===== src/rtl/uart_pkg.sv =====
// Shared types and sample-point helpers for the parametrised UART receiver.
package uart_pkg;

  typedef enum logic [2:0] {
    ST_IDLE,
    ST_START,
    ST_DATA,
    ST_PARITY,
    ST_STOP
  } state_t;

  localparam int PARITY_NONE = 0;
  localparam int PARITY_EVEN = 1;
  localparam int PARITY_ODD  = 2;

  function automatic int half_pt(input int clks);
    return clks / 2;
  endfunction

  function automatic int offs_pt(input int clks);
    return clks / 16;
  endfunction

  function automatic int s0_pt(input int clks);
    return half_pt(clks) - offs_pt(clks);
  endfunction

  function automatic int s2_pt(input int clks);
    return half_pt(clks) + offs_pt(clks);
  endfunction

endpackage


===== src/rtl/uart_rx_sampler.sv =====
// Line synchroniser, bit-time counter and 3-point majority vote for one bit cell.
module uart_rx_sampler
  import uart_pkg::*;
#(
  parameter int CLKS_PER_BIT = 192,
  parameter int SYNC_STAGES  = 3
) (
  input  logic clk,
  input  logic rst,
  input  logic serial_in,
  input  logic run,
  input  logic last,
  output logic line,
  output logic bit_done,
  output logic bit_val
);

  localparam int CW = $clog2(CLKS_PER_BIT);
  localparam logic [CW-1:0] P0   = CW'(s0_pt(CLKS_PER_BIT));
  localparam logic [CW-1:0] P1   = CW'(half_pt(CLKS_PER_BIT));
  localparam logic [CW-1:0] P2   = CW'(s2_pt(CLKS_PER_BIT));
  localparam logic [CW-1:0] P2N  = CW'(s2_pt(CLKS_PER_BIT) + 1);
  localparam logic [CW-1:0] LAST = CW'(CLKS_PER_BIT - 1);

  logic [SYNC_STAGES-1:0] sync;
  logic [CW-1:0]          cnt;
  logic [2:0]             smp;

  always_ff @(posedge clk or posedge rst) begin
    if (rst) sync <= '1;
    else     sync <= {sync[SYNC_STAGES-2:0], serial_in};
  end

  assign line = sync[SYNC_STAGES-1];

  // The final stop bit ends early so the next start edge is caught on time.
  assign bit_done = run && (cnt == (last ? P2N : LAST));
  assign bit_val  = (smp[0] & smp[1]) | (smp[0] & smp[2]) | (smp[1] & smp[2]);

  always_ff @(posedge clk or posedge rst) begin
    if (rst) begin
      cnt <= '0;
      smp <= '1;
    end else begin
      if (!run || bit_done) cnt <= '0;
      else                  cnt <= cnt + 1'b1;
      if (run && cnt == P0) smp[0] <= line;
      if (run && cnt == P1) smp[1] <= line;
      if (run && cnt == P2) smp[2] <= line;
    end
  end

endmodule


===== src/rtl/uart_rx_param.sv =====
// UART receiver: frame FSM, data shifter and a one-deep valid/ready holding register.
module uart_rx_param
  import uart_pkg::*;
#(
  parameter int CLKS_PER_BIT = 192,
  parameter int DATA_BITS    = 8,
  parameter int PARITY       = 0,
  parameter int STOP_BITS    = 1,
  parameter int SYNC_STAGES  = 3
) (
  input  logic                 clk,
  input  logic                 rst,
  input  logic                 serial_in,
  output logic [DATA_BITS-1:0] rx_data,
  output logic                 rx_valid,
  input  logic                 rx_ready,
  output logic                 frame_err,
  output logic                 parity_err,
  output logic                 overrun,
  output logic                 busy
);

  state_t               state, next;
  logic                 line, bit_done, bit_val, last_stop, done;
  logic [3:0]           bit_idx;
  logic                 stop_idx;
  logic [DATA_BITS-1:0] shreg;
  logic                 par_q, frm_q;

  assign last_stop = (state == ST_STOP) && ((STOP_BITS == 1) || stop_idx);
  assign done      = last_stop && bit_done;
  assign busy      = (state != ST_IDLE);

  uart_rx_sampler #(
    .CLKS_PER_BIT(CLKS_PER_BIT),
    .SYNC_STAGES (SYNC_STAGES)
  ) u_sampler (
    .clk      (clk),
    .rst      (rst),
    .serial_in(serial_in),
    .run      (busy),
    .last     (last_stop),
    .line     (line),
    .bit_done (bit_done),
    .bit_val  (bit_val)
  );

  always_ff @(posedge clk or posedge rst) begin
    if (rst) state <= ST_IDLE;
    else     state <= next;
  end

  always_comb begin
    next = state;
    case (state)
      ST_IDLE:   if (!line) next = ST_START;
      ST_START:  if (bit_done) next = bit_val ? ST_IDLE : ST_DATA;
      ST_DATA:   if (bit_done && bit_idx == 4'(DATA_BITS - 1))
                   next = (PARITY != PARITY_NONE) ? ST_PARITY : ST_STOP;
      ST_PARITY: if (bit_done) next = ST_STOP;
      ST_STOP:   if (done) next = ST_IDLE;
      default:   next = ST_IDLE;
    endcase
  end

  // LSB-first line order: shifting in from the top leaves bit 0 in the LSB.
  always_ff @(posedge clk or posedge rst) begin
    if (rst) begin
      bit_idx  <= '0;
      stop_idx <= 1'b0;
      shreg    <= '0;
      par_q    <= 1'b0;
      frm_q    <= 1'b0;
    end else if (state == ST_IDLE) begin
      bit_idx  <= '0;
      stop_idx <= 1'b0;
      par_q    <= 1'b0;
      frm_q    <= 1'b0;
    end else if (bit_done) begin
      case (state)
        ST_DATA: begin
          shreg   <= {bit_val, shreg[DATA_BITS-1:1]};
          bit_idx <= bit_idx + 1'b1;
        end
        ST_PARITY: par_q <= ((^shreg) ^ bit_val) != (PARITY == PARITY_ODD);
        ST_STOP: begin
          frm_q    <= frm_q | ~bit_val;
          stop_idx <= 1'b1;
        end
        default: ;
      endcase
    end
  end

  always_ff @(posedge clk or posedge rst) begin
    if (rst) begin
      rx_data    <= '0;
      rx_valid   <= 1'b0;
      frame_err  <= 1'b0;
      parity_err <= 1'b0;
      overrun    <= 1'b0;
    end else begin
      overrun <= 1'b0;
      if (done) begin
        if (rx_valid && !rx_ready) begin
          overrun <= 1'b1;
        end else begin
          rx_data    <= shreg;
          frame_err  <= frm_q | ~bit_val;
          parity_err <= par_q;
          rx_valid   <= 1'b1;
        end
      end else if (rx_valid && rx_ready) begin
        rx_valid <= 1'b0;
      end
    end
  end

endmodule


===== config.mk =====
export PLATFORM = ihp-sg13g2
export DESIGN_NAME = uart_rx_param
export DESIGN_NICKNAME = d
export VERILOG_FILES = /design/src/rtl/uart_pkg.sv /design/src/rtl/uart_rx_sampler.sv /design/src/rtl/uart_rx_param.sv
export SDC_FILE = /design/constraint.sdc
export NUM_CORES = 1
export LEC_CHECK = 0
export BUFFER_PORTS_ARGS = -buffer_cell sg13g2_buf_2
export CORE_MARGIN = 17
export CORE_UTILIZATION = 43
export DETAILED_ROUTE_END_ITERATION = 8
export GPL_ROUTABILITY_DRIVEN = 0
export GPL_TIMING_DRIVEN = 0
export PLACE_DENSITY = 0.71
export SLEW_MARGIN = 20
export SYNTH_ARGS = -nofsm -noshare
export SYNTH_HDL_FRONTEND = slang
export SYNTH_SLANG_ARGS = --single-unit

===== constraint.sdc =====
create_clock -name clk -period 1.62 [get_ports clk]
set_input_delay 0.243 -clock clk [delete_from_list [all_inputs] [get_ports clk]]
set_output_delay 0.243 -clock clk [all_outputs]
set_load 0.02 [all_outputs]

## After elaboration in Yosys (flattened, before gate mapping)

Cells that the tools add are included.

- Memories kept: 0
- Bits of input ports: 4
- Bits in writable memories: 0
- Word-level logic and storage cells: 91
- Memory bits (read-only): 0
- Flip-flop bits (word level): 43
- Bits in latches: 0

- Eq/ne operators: 15
- Add/sub/neg operators: 2
- Shifts and indexed selects: 0
- Multipliers: 0
- Order comparisons: 0
- Mux-type cells: 23
- Reduce and logical (&&, ||, !) cells: 26
- Bitwise logic cells: 10
- Div/mod/pow operators: 0

Operators with widths:

| operator | count |
|---|---|
| $eq 8x7->1 const B | 3 |
| $mux 8 | 2 |
| $mux 3 | 5 |
| $pmux 3 s5 | 1 |
| $mux 4 | 3 |
| $mux 1 | 11 |
| $ne 2x2->1 const B | 5 |
| $reduce_and 2->1 | 5 |
| $reduce_bool 2->1 | 5 |
| $add 8x1->8 const B | 1 |
| $eq 8x8->1 | 1 |
| $logic_and 1x1->1 | 8 |
| $reduce_xor 8->1 | 1 |
| $eq 3x2->1 const B | 2 |
| $reduce_and 5->1 | 1 |
| $add 4x1->4 const B | 1 |
| $eq 4x3->1 const B | 1 |
| $and 1x1->1 | 3 |
| $eq 3x1->1 const B | 1 |
| $eq 3x3->1 const B | 1 |
| $logic_not 3->1 | 1 |
| $not 1->1 | 3 |
| $or 1x1->1 | 3 |
| $reduce_and 3->1 | 1 |
| 6 further kinds | 7 |

## Logic depth before layout (Yosys ltp)

Gate-level depths: netlist of run 1.

- Depth after elaboration: 8
- Mapped depth: 7
- Mapped depth without buffers: 5

## Modules after synthesis

Synthesis of run 1 repeated with hierarchy kept, for this count alone.

- Cells, all modules: 178
- Area, all modules: 3,666.8 µm²

Modules (own cells, without submodules):

| module | times used | area an instance (µm²) | cells an instance | sequential area each (µm²) |
|---|---|---|---|---|
| uart_rx_param | 1 | 2,436.6 | 114 | 1,420.7 |
| uart_rx_sampler | 1 | 1,230.2 | 64 | 685.8 |

## Least setup slack after synthesis of run 1

Ideal clock, no wire load.

- Kind: reg-to-reg
- Start: register u_sampler.cnt[0]
- End: register shreg[7]
- Period minus slack after synthesis: 1.102 ns
- Arrival: 0.980 ns
- Buffers on the path: 2
- Slack: 0.518 ns
- Library setup time: 0.123 ns
- Cell stages (with the launch flop): 7
- Path through: dfrbpq_1 -> and4_1 -> nand4_1 -> buf_4 -> nor2_2 -> buf_8 -> mux2_1

- Word-level cells in the longest chain between the ends: 3

Ends and longest elaborated chain:

| what | line | source |
|---|---|---|
| from (decl) | uart_rx_sampler.sv:26 | `logic [CW-1:0] cnt;` |
| from (signal assigned) | uart_rx_sampler.sv:46 | `else cnt <= cnt + 1'b1;` |
| $eq 8x8->1 | uart_rx_sampler.sv:37 | `assign bit_done = run && (cnt == (last ? P2N : LAST));` |
| $logic_and 1x1->1 | uart_rx_sampler.sv:37 |  |
| $reduce_and 3->1 (no line) | -- |  |
| to (signal assigned) | uart_rx_param.sv:82 | `shreg <= {bit_val, shreg[DATA_BITS-1:1]};` |
| to (decl) | uart_rx_param.sv:27 | `logic [DATA_BITS-1:0] shreg;` |

Every way passes these cells.
A chain may end at the register's enable or synchronous reset.

## Worst setup path in the final report of run 1

- Start: register u_sampler.cnt[0]
- End: register rx_data[3]

- Word-level cells in the longest chain between the ends: 4

Ends and longest elaborated chain:

| what | line | source |
|---|---|---|
| $eq 8x8->1 | uart_rx_sampler.sv:37 |  |
| $logic_and 1x1->1 | uart_rx_sampler.sv:37 |  |
| $logic_and 1x1->1 | uart_rx_param.sv:31 | `assign done = last_stop && bit_done;` |
| $reduce_and 2->1 (no line) | -- |  |
| to (signal assigned) | uart_rx_param.sv:108 | `rx_data <= shreg;` |
| to (decl) | uart_rx_param.sv:14 | `output logic [DATA_BITS-1:0] rx_data,` |

Every way passes these cells.

==> metrics.txt, run 1 <==
status finished, final reports clean; total global-route track usage 5.18%; peak supply drop 0.00434 V; Die X 125 um; Fin Setup TNS 0 ns; number of H-tree levels 3; worst hold slack 0.122 ns; largest net degree at the start of global routing 9; Final ANT Viol Nets 0; Initial Utilization 45.4%; Slew HR 87.9%; Hold Crit Endpoint u_sampler.sync[0]$_DFF_PP1_; reg2reg end rx_data[3]$_DFFE_PP0P_; row cnt 23; Max Clock Freq 690 MHz; sequential share of power 72.6%; synth unique cells 28; worst slew pin tran 0.304 ns; Hold Path Cell Cnt 2; DR WL/cell 24.2 um; CTS tree built; Worst Reg-to-Reg Cells 6; vias per inst 5.91; post-cts hold buffer count 0; die area 15,700 um^2; drt first pass iters 4; first-pass GRT wire length 8.90 mm; register bit total from synthesis 43; Final Hold Viols 0; Setup crit start u_sampler.cnt[0]$_DFF_PP0_; worst clock skew 0.00404 ns; syn_nets 177; initial antenna violation count 0; drt total wl 5.16 mm; Final Setup Violations 0; total number of vias 1,259; Hold Path Origin serial_in; final cycle utilization of the critical path 89.5%; P&R area growth vs syn 10.5%; MaxCap Viol Count 0; post-DP HPWL 3.79 mm; Cells after Synth 173; Core Region 7890 um^2; worst reg2reg startpoint u_sampler.cnt[0]$_DFF_PP0_; Antenna diodes 0; worst path required time 1.73 ns; critical path class flip-flop to flip-flop; Worst-path clk slew 0.04 ns; Overflow after GRT 0; pins over their fanout limit 0; unrepaired setup endpoints after global routing false; Cell Pwr Density 567 nW/um^2; clock root buffer buf_4; crit start category flip-flop; Gate power share 7.3%; Pint 1.84 mW; clock sinks 43; clock network power share 20.1%; # IOs 17; Final Max Slew Viols 0; Tapcells 0; Post-Syn Area 3580 um^2; sequential share of the synthesized area 58.8%; Post CTS Setup Buffer Count 0; Longest Clk Path Bufs 2; sw frac 17.9%; Clock Latency Late Sink 0.23 ns; # nets final 214; Die Y 125 um; Num CTS Buffers 9; share of cells above drive strength 1 16.0%; Critical Path Fanout Max 8; vias in the first global route 1,376; Residual DRC 0; Port Buffers 16; FILL cells 441; syn avg cell area 20.7 um^2; crit path time final 1.45 ns; total power 2.24 mW; YS warnings 1; Setup crit end kind flip-flop; post-CTS sizing 0; r2r setup slk 0.17 ns; Arrival @ worst endpoint 1.56 ns; initial DRC count 80; Leak 266 nW; hold crit path type input port to flip-flop; Psw 0.401 mW
[worst max-delay path, stage by stage (launching register included)]
cell and delay, ns:
dfrbpq_1 0.26, and4_1 0.22, nand4_1 0.23, nor2b_2 0.10
buf_8 0.10, buf_1 0.20, mux2_1 0.22
[cells in the mapped netlist]
cell	n	area share (%)
dfrbpq_1	43	59
nor3_2	1	0.46
or3_1	2	0.71
xor2_1	1	0.41
a21oi_2	1	0.41
buf_2	1	0.25
inv_1	12	1.8
nand2_1	8	1.6
a21o_1	4	1.4
buf_8	2	1.3
a21oi_1	6	1.5
nand2b_1	4	1.0
nand4_1	7	2.1
nor2_1	19	3.8
o21ai_1	3	0.76
nor2b_1	1	0.25
xnor2_1	16	6.5
or2_1	2	0.51
nand3_1	4	1.0
nor2b_2	2	0.71
buf_4	1	0.41
a221oi_1	1	0.41
nor2_2	1	0.30
mux2_1	21	11
and2_1	1	0.25
nor4_1	3	0.91
nor3_1	5	1.3
and4_1	1	0.41
[cells by family (layout without fill, tap and decap cells)]
kind of cell | after synthesis | count (layout) | synth area share (%)
DFF | 43 | 43 | 58.8
AOI/OAI and AO/OA | 15 | 15 | 4.51
and+or+nand+nor | 61 | 61 | 15.4
muxes | 21 | 21 | 10.6
buffers and inverters | 16 | 56 | 3.80
xor gates and xnor gates | 17 | 17 | 6.89
[how the worst max path moves through the flow]
stage                                      end
floorplan               bit_idx[0]$_DFFE_PP0P_
global placement    u_sampler.cnt[7]$_DFF_PP0_
detailed placement      rx_data[3]$_DFFE_PP0P_
CTS                     rx_data[3]$_DFFE_PP0P_
global route            rx_data[3]$_DFFE_PP0P_
finish                  rx_data[3]$_DFFE_PP0P_
[power groups by stage]
stage | logic, mW | clock network, mW | registers, mW
5_1_grt | 0.185 | 0.522 | 1.64
3_3_place_gp | 0.151 | 0 | 1.65
4_1_cts | 0.164 | 0.472 | 1.63
6_report | 0.164 | 0.451 | 1.63
3_5_place_dp | 0.164 | 0 | 1.65
2_1_floorplan | 0.133 | 0 | 1.63
[cell type report]
class	count	area [um^2]	share of cell area [%]
Sequential cell	43	2110	53.2
Multi-Input combinational cell	114	1340	33.9
Timing Repair Buffer	26	218	5.50
Clock buffer	9	131	3.30
Buffer	4	70.8	1.79
Inverter	12	65.3	1.65
Clock inverter	5	27.2	0.687
[metal layers]
layer   vias up  track usage [%]  wire (um)
Metal1      698                -          -
Metal2      549             13.6       2910
Metal3       12             7.65       2140
Metal4        0            0.303        103
Metal5        -                0          0
[flip-flops by register name, summed over array words and instances (netlist names)]
| register | flops |
|---|---|
| parity_err | 1 |
| frm_q | 1 |
| rx_valid | 1 |
| frame_err | 1 |
| state | 3 |
| u_sampler.cnt | 8 |
| overrun | 1 |
| rx_data | 8 |
| par_q | 1 |
| bit_idx | 4 |
| u_sampler.smp | 3 |
| shreg | 8 |
| u_sampler.sync | 3 |
[cell usage in the layout, fill, tap and decap left out, types with 5 or more instances in the layout]
cell      instances
dfrbpq_1         43
buf_4            10
mux2_1           21
inv_1            17
nand2_1           8
nor2_1           19
buf_2            17
xnor2_1          16
buf_1            10
nor3_1            5
a21oi_1           6
nand4_1           7
[through the flow]
| stage | instance area (um^2) | std cells | utilization (%) | setup WS (ns) |
|---|---|---|---|---|
| 2_1_floorplan | 3580 | 173 | - | 0.419 |
| 3_3_place_gp | 3730 | 189 | 47.3 | 0.0862 |
| 3_5_place_dp | 3800 | 199 | 48.2 | 0.138 |
| 4_1_cts | 3960 | 213 | 50.2 | 0.126 |
| 5_1_grt | 3960 | 213 | 50.2 | 0.0257 |
| 6_report | 3960 | 213 | 50.2 | 0.171 |
Note: power is estimated with default switching activity, not from simulation.
==> inputs of run 2 (changes only) <==
Settings changed: BUFFER_PORTS_ARGS -buffer_cell sg13g2_buf_2 to unset, DONT_BUFFER_PORTS set to 1, MAX_ROUTING_LAYER set to Metal4.
Clock period 1.62 ns to 1.3 ns, I/O delays scaled along.
==> metrics.txt, run 2 (synthesis gave the netlist of run 1 again) <==
r2r setup slk 0.03 ns (-0.14 ns); DR WL/cell 26.3 um (+8.6%); Hold Path Origin rx_ready; crit-path most repeated cell nor2b_2; Finished Core Util 49.9% (-0.25 points); Clock Latency Late Sink 0.23 ns (about the same); worst reg2reg startpoint u_sampler.cnt[6]$_DFF_PP0_; Die Y 125 um (unchanged); drt total wl 5.44 mm (+5.6%); total number of vias 1,295 (+2.9%); crit start category flip-flop; worst-path cell chain nor2b_2, and2_1, nand4_1, buf_2, nor2b_2, buf_8, buf_4, mux2_1; clock root buffer buf_4; initial DRC count 73 (-8.8%); CP max-delay cell dfrbpq_1; Die X 125 um (unchanged); worst clock skew 0.00606 ns (+0.00202 ns); # IOs 17 (unchanged); reg2reg end rx_data[5]$_DFFE_PP0P_; total power 2.84 mW (+26%); # nets final 208 (-2.8%); FILL cells 436 (-1.1%); Critical Path Fanout Max 8 (unchanged); Crit path max-delay family simple AND/OR/NAND/NOR gates; most frequent cells in the layout dfrbpq_1 (38), mux2_1 (21), nor2_1 (19); Cell Pwr Density 720 nW/um^2 (+27%); Tapcells 0 (unchanged); Leak 266 nW (about the same); Worst-path clk slew 0.04 ns (about the same); commonest non-fill, non-tap cell in the layout dfrbpq_1; Arrival @ worst endpoint 1.38 ns (-0.18 ns); MaxCap Viol Count 0 (unchanged); Final Setup Violations 0 (unchanged); CP bufs+invs 3 (+1); slowest cell delay on critical path 0.19 ns (-0.07 ns); final cycle utilization of the critical path 97.3% (+7.9 points); worst path required time 1.41 ns (-0.32 ns); Overflow after GRT 0 (unchanged); clock sinks 43 (unchanged); Core Region 7890 um^2 (unchanged); drt first pass iters 4 (unchanged); Initial Utilization 45.4% (unchanged); largest net degree at the start of global routing 9 (unchanged); Num CTS Buffers 9 (unchanged); top flop regs rx_data: 8 flops, shreg: 8 flops, u_sampler.cnt: 8 flops; Inst Count DP 183 (-8.0%); fin area 3940 um^2 (-0.50%); Max Clock Freq 790 MHz (+15%); Residual DRC 0 (unchanged); first-pass GRT wire length 8.87 mm (-0.33%); Placed Area 3660 um^2 (-3.8%); Longest Clk Path Bufs 2 (unchanged); CTS tree built; pins over their fanout limit 0 (unchanged); crit path time final 1.27 ns (-0.184 ns); peak supply drop 0.00698 V (+61%); initial antenna violation count 0 (unchanged); status finished, final reports clean; Fin Setup TNS 0 ns (unchanged); vias in the first global route 1,390 (+1.0%); hold crit path type input port to flip-flop; P&R area growth vs syn 9.92%; post-DP HPWL 3.97 mm (+4.7%); row cnt 23 (unchanged); Final Non-Filler Cells 207 (-2.8%); number of H-tree levels 3 (unchanged); Port Buffers 0 (-16); worst slew pin tran 0.318 ns (+0.0140 ns); critical path class flip-flop to flip-flop; Final Max Slew Viols 0 (unchanged); Setup crit end kind flip-flop; Final Hold Viols 0 (unchanged); Worst Reg-to-Reg Cells 8 (+2); vias per inst 6.26 (+5.8%); Slew HR 87.3% (-0.56 points); Antenna diodes 0 (unchanged); Final ANT Viol Nets 0 (unchanged); total global-route track usage 7.28% (+2.1 points); die area 15,700 um^2 (unchanged); Hold Path Cell Cnt 2 (unchanged); share of cells above drive strength 1 14.5% (-1.5 points); Hold Crit Endpoint overrun$_DFF_PP0_
==> run 2: cell types whose count changed in the layout (fill, tap and decap cells not counted), moves of 4 or more <==
cell and delta:
buf_2 -13, dfrbpq_1 -5, dfrbpq_2 +5, buf_1 +4
==> run 2: per-layer routing <==
metal | GRT usage [%] | up-vias | routed length, um | part of all wire, %
Metal4 | 0.394 | 0 | 250 | 4.6
Metal5 | - | - | 0 | 0
Metal2 | 13.8 | 568 | 3050 | 56
Metal1 | - | 694 | - | -
Metal3 | 7.53 | 33 | 2140 | 39
==> run 2: layout make-up <==
cell class              instances  area [um^2]  share of cell area [%]
inverters                      12         67.1                    1.70
multi-input cells             114         1340                    34.1
flip-flops and latches         43         2120                    53.7
repair buffers                 20          183                    4.65
plain buffers                   4         70.8                    1.80
clock buffers                   9          131                    3.32
clock inverters                 5         27.2                   0.691
==> run 2: worst reg2reg max path: stages (launching register included) <==
cell,delay [ns]
dfrbpq_1,0.19
nor2b_2,0.13
and2_1,0.13
nand4_1,0.14
buf_2,0.12
nor2b_2,0.06
buf_8,0.09
buf_4,0.12
mux2_1,0.17
==> run 2: worst max path at each step <==
stage / start / endpoint / slack (ns) / cells past startpoint
3_3_place_gp: rst / u_sampler.cnt[7]$_DFF_PP0_ / -0.06 / 1
2_1_floorplan: rst / bit_idx[0]$_DFFE_PP0P_ / 0.15 / 1
6_report: u_sampler.cnt[6]$_DFF_PP0_ / rx_data[5]$_DFFE_PP0P_ / 0.03 / 8
3_5_place_dp: u_sampler.cnt[0]$_DFF_PP0_ / shreg[1]$_DFFE_PP0P_ / -0.16 / 7
5_1_grt: u_sampler.cnt[6]$_DFF_PP0_ / rx_data[0]$_DFFE_PP0P_ / -0.04 / 8
4_1_cts: u_sampler.cnt[0]$_DFF_PP0_ / shreg[1]$_DFFE_PP0P_ / -0.01 / 7
==> run 2: power breakdown <==
part | total [mW] | internal [mW] | switching, mW
Clock | 0.561 | 0.266 | 0.295
Combinational | 0.237 | 0.111 | 0.126
Sequential | 2.04 | 1.95 | 0.0905
==> run 2: what timing repair did <==
action / CTS / global route
pin swaps: 1 / 4
resized for setup: 8 / 5
hold buffers: 1 / 0
setup buffers: 1 / 8
endpoints found under the setup margin: 15 / 18
endpoints found under the hold margin: 1 / 0
==> run 2: per-stage QoR <==
stage               hold slack [ns]  setup slack, ns
detailed placement            0.184           -0.161
global placement              0.185          -0.0603
finish                        0.108           0.0347
floorplan                     0.184            0.147
global route                 0.0905          -0.0357
CTS                          0.0968          -0.0144
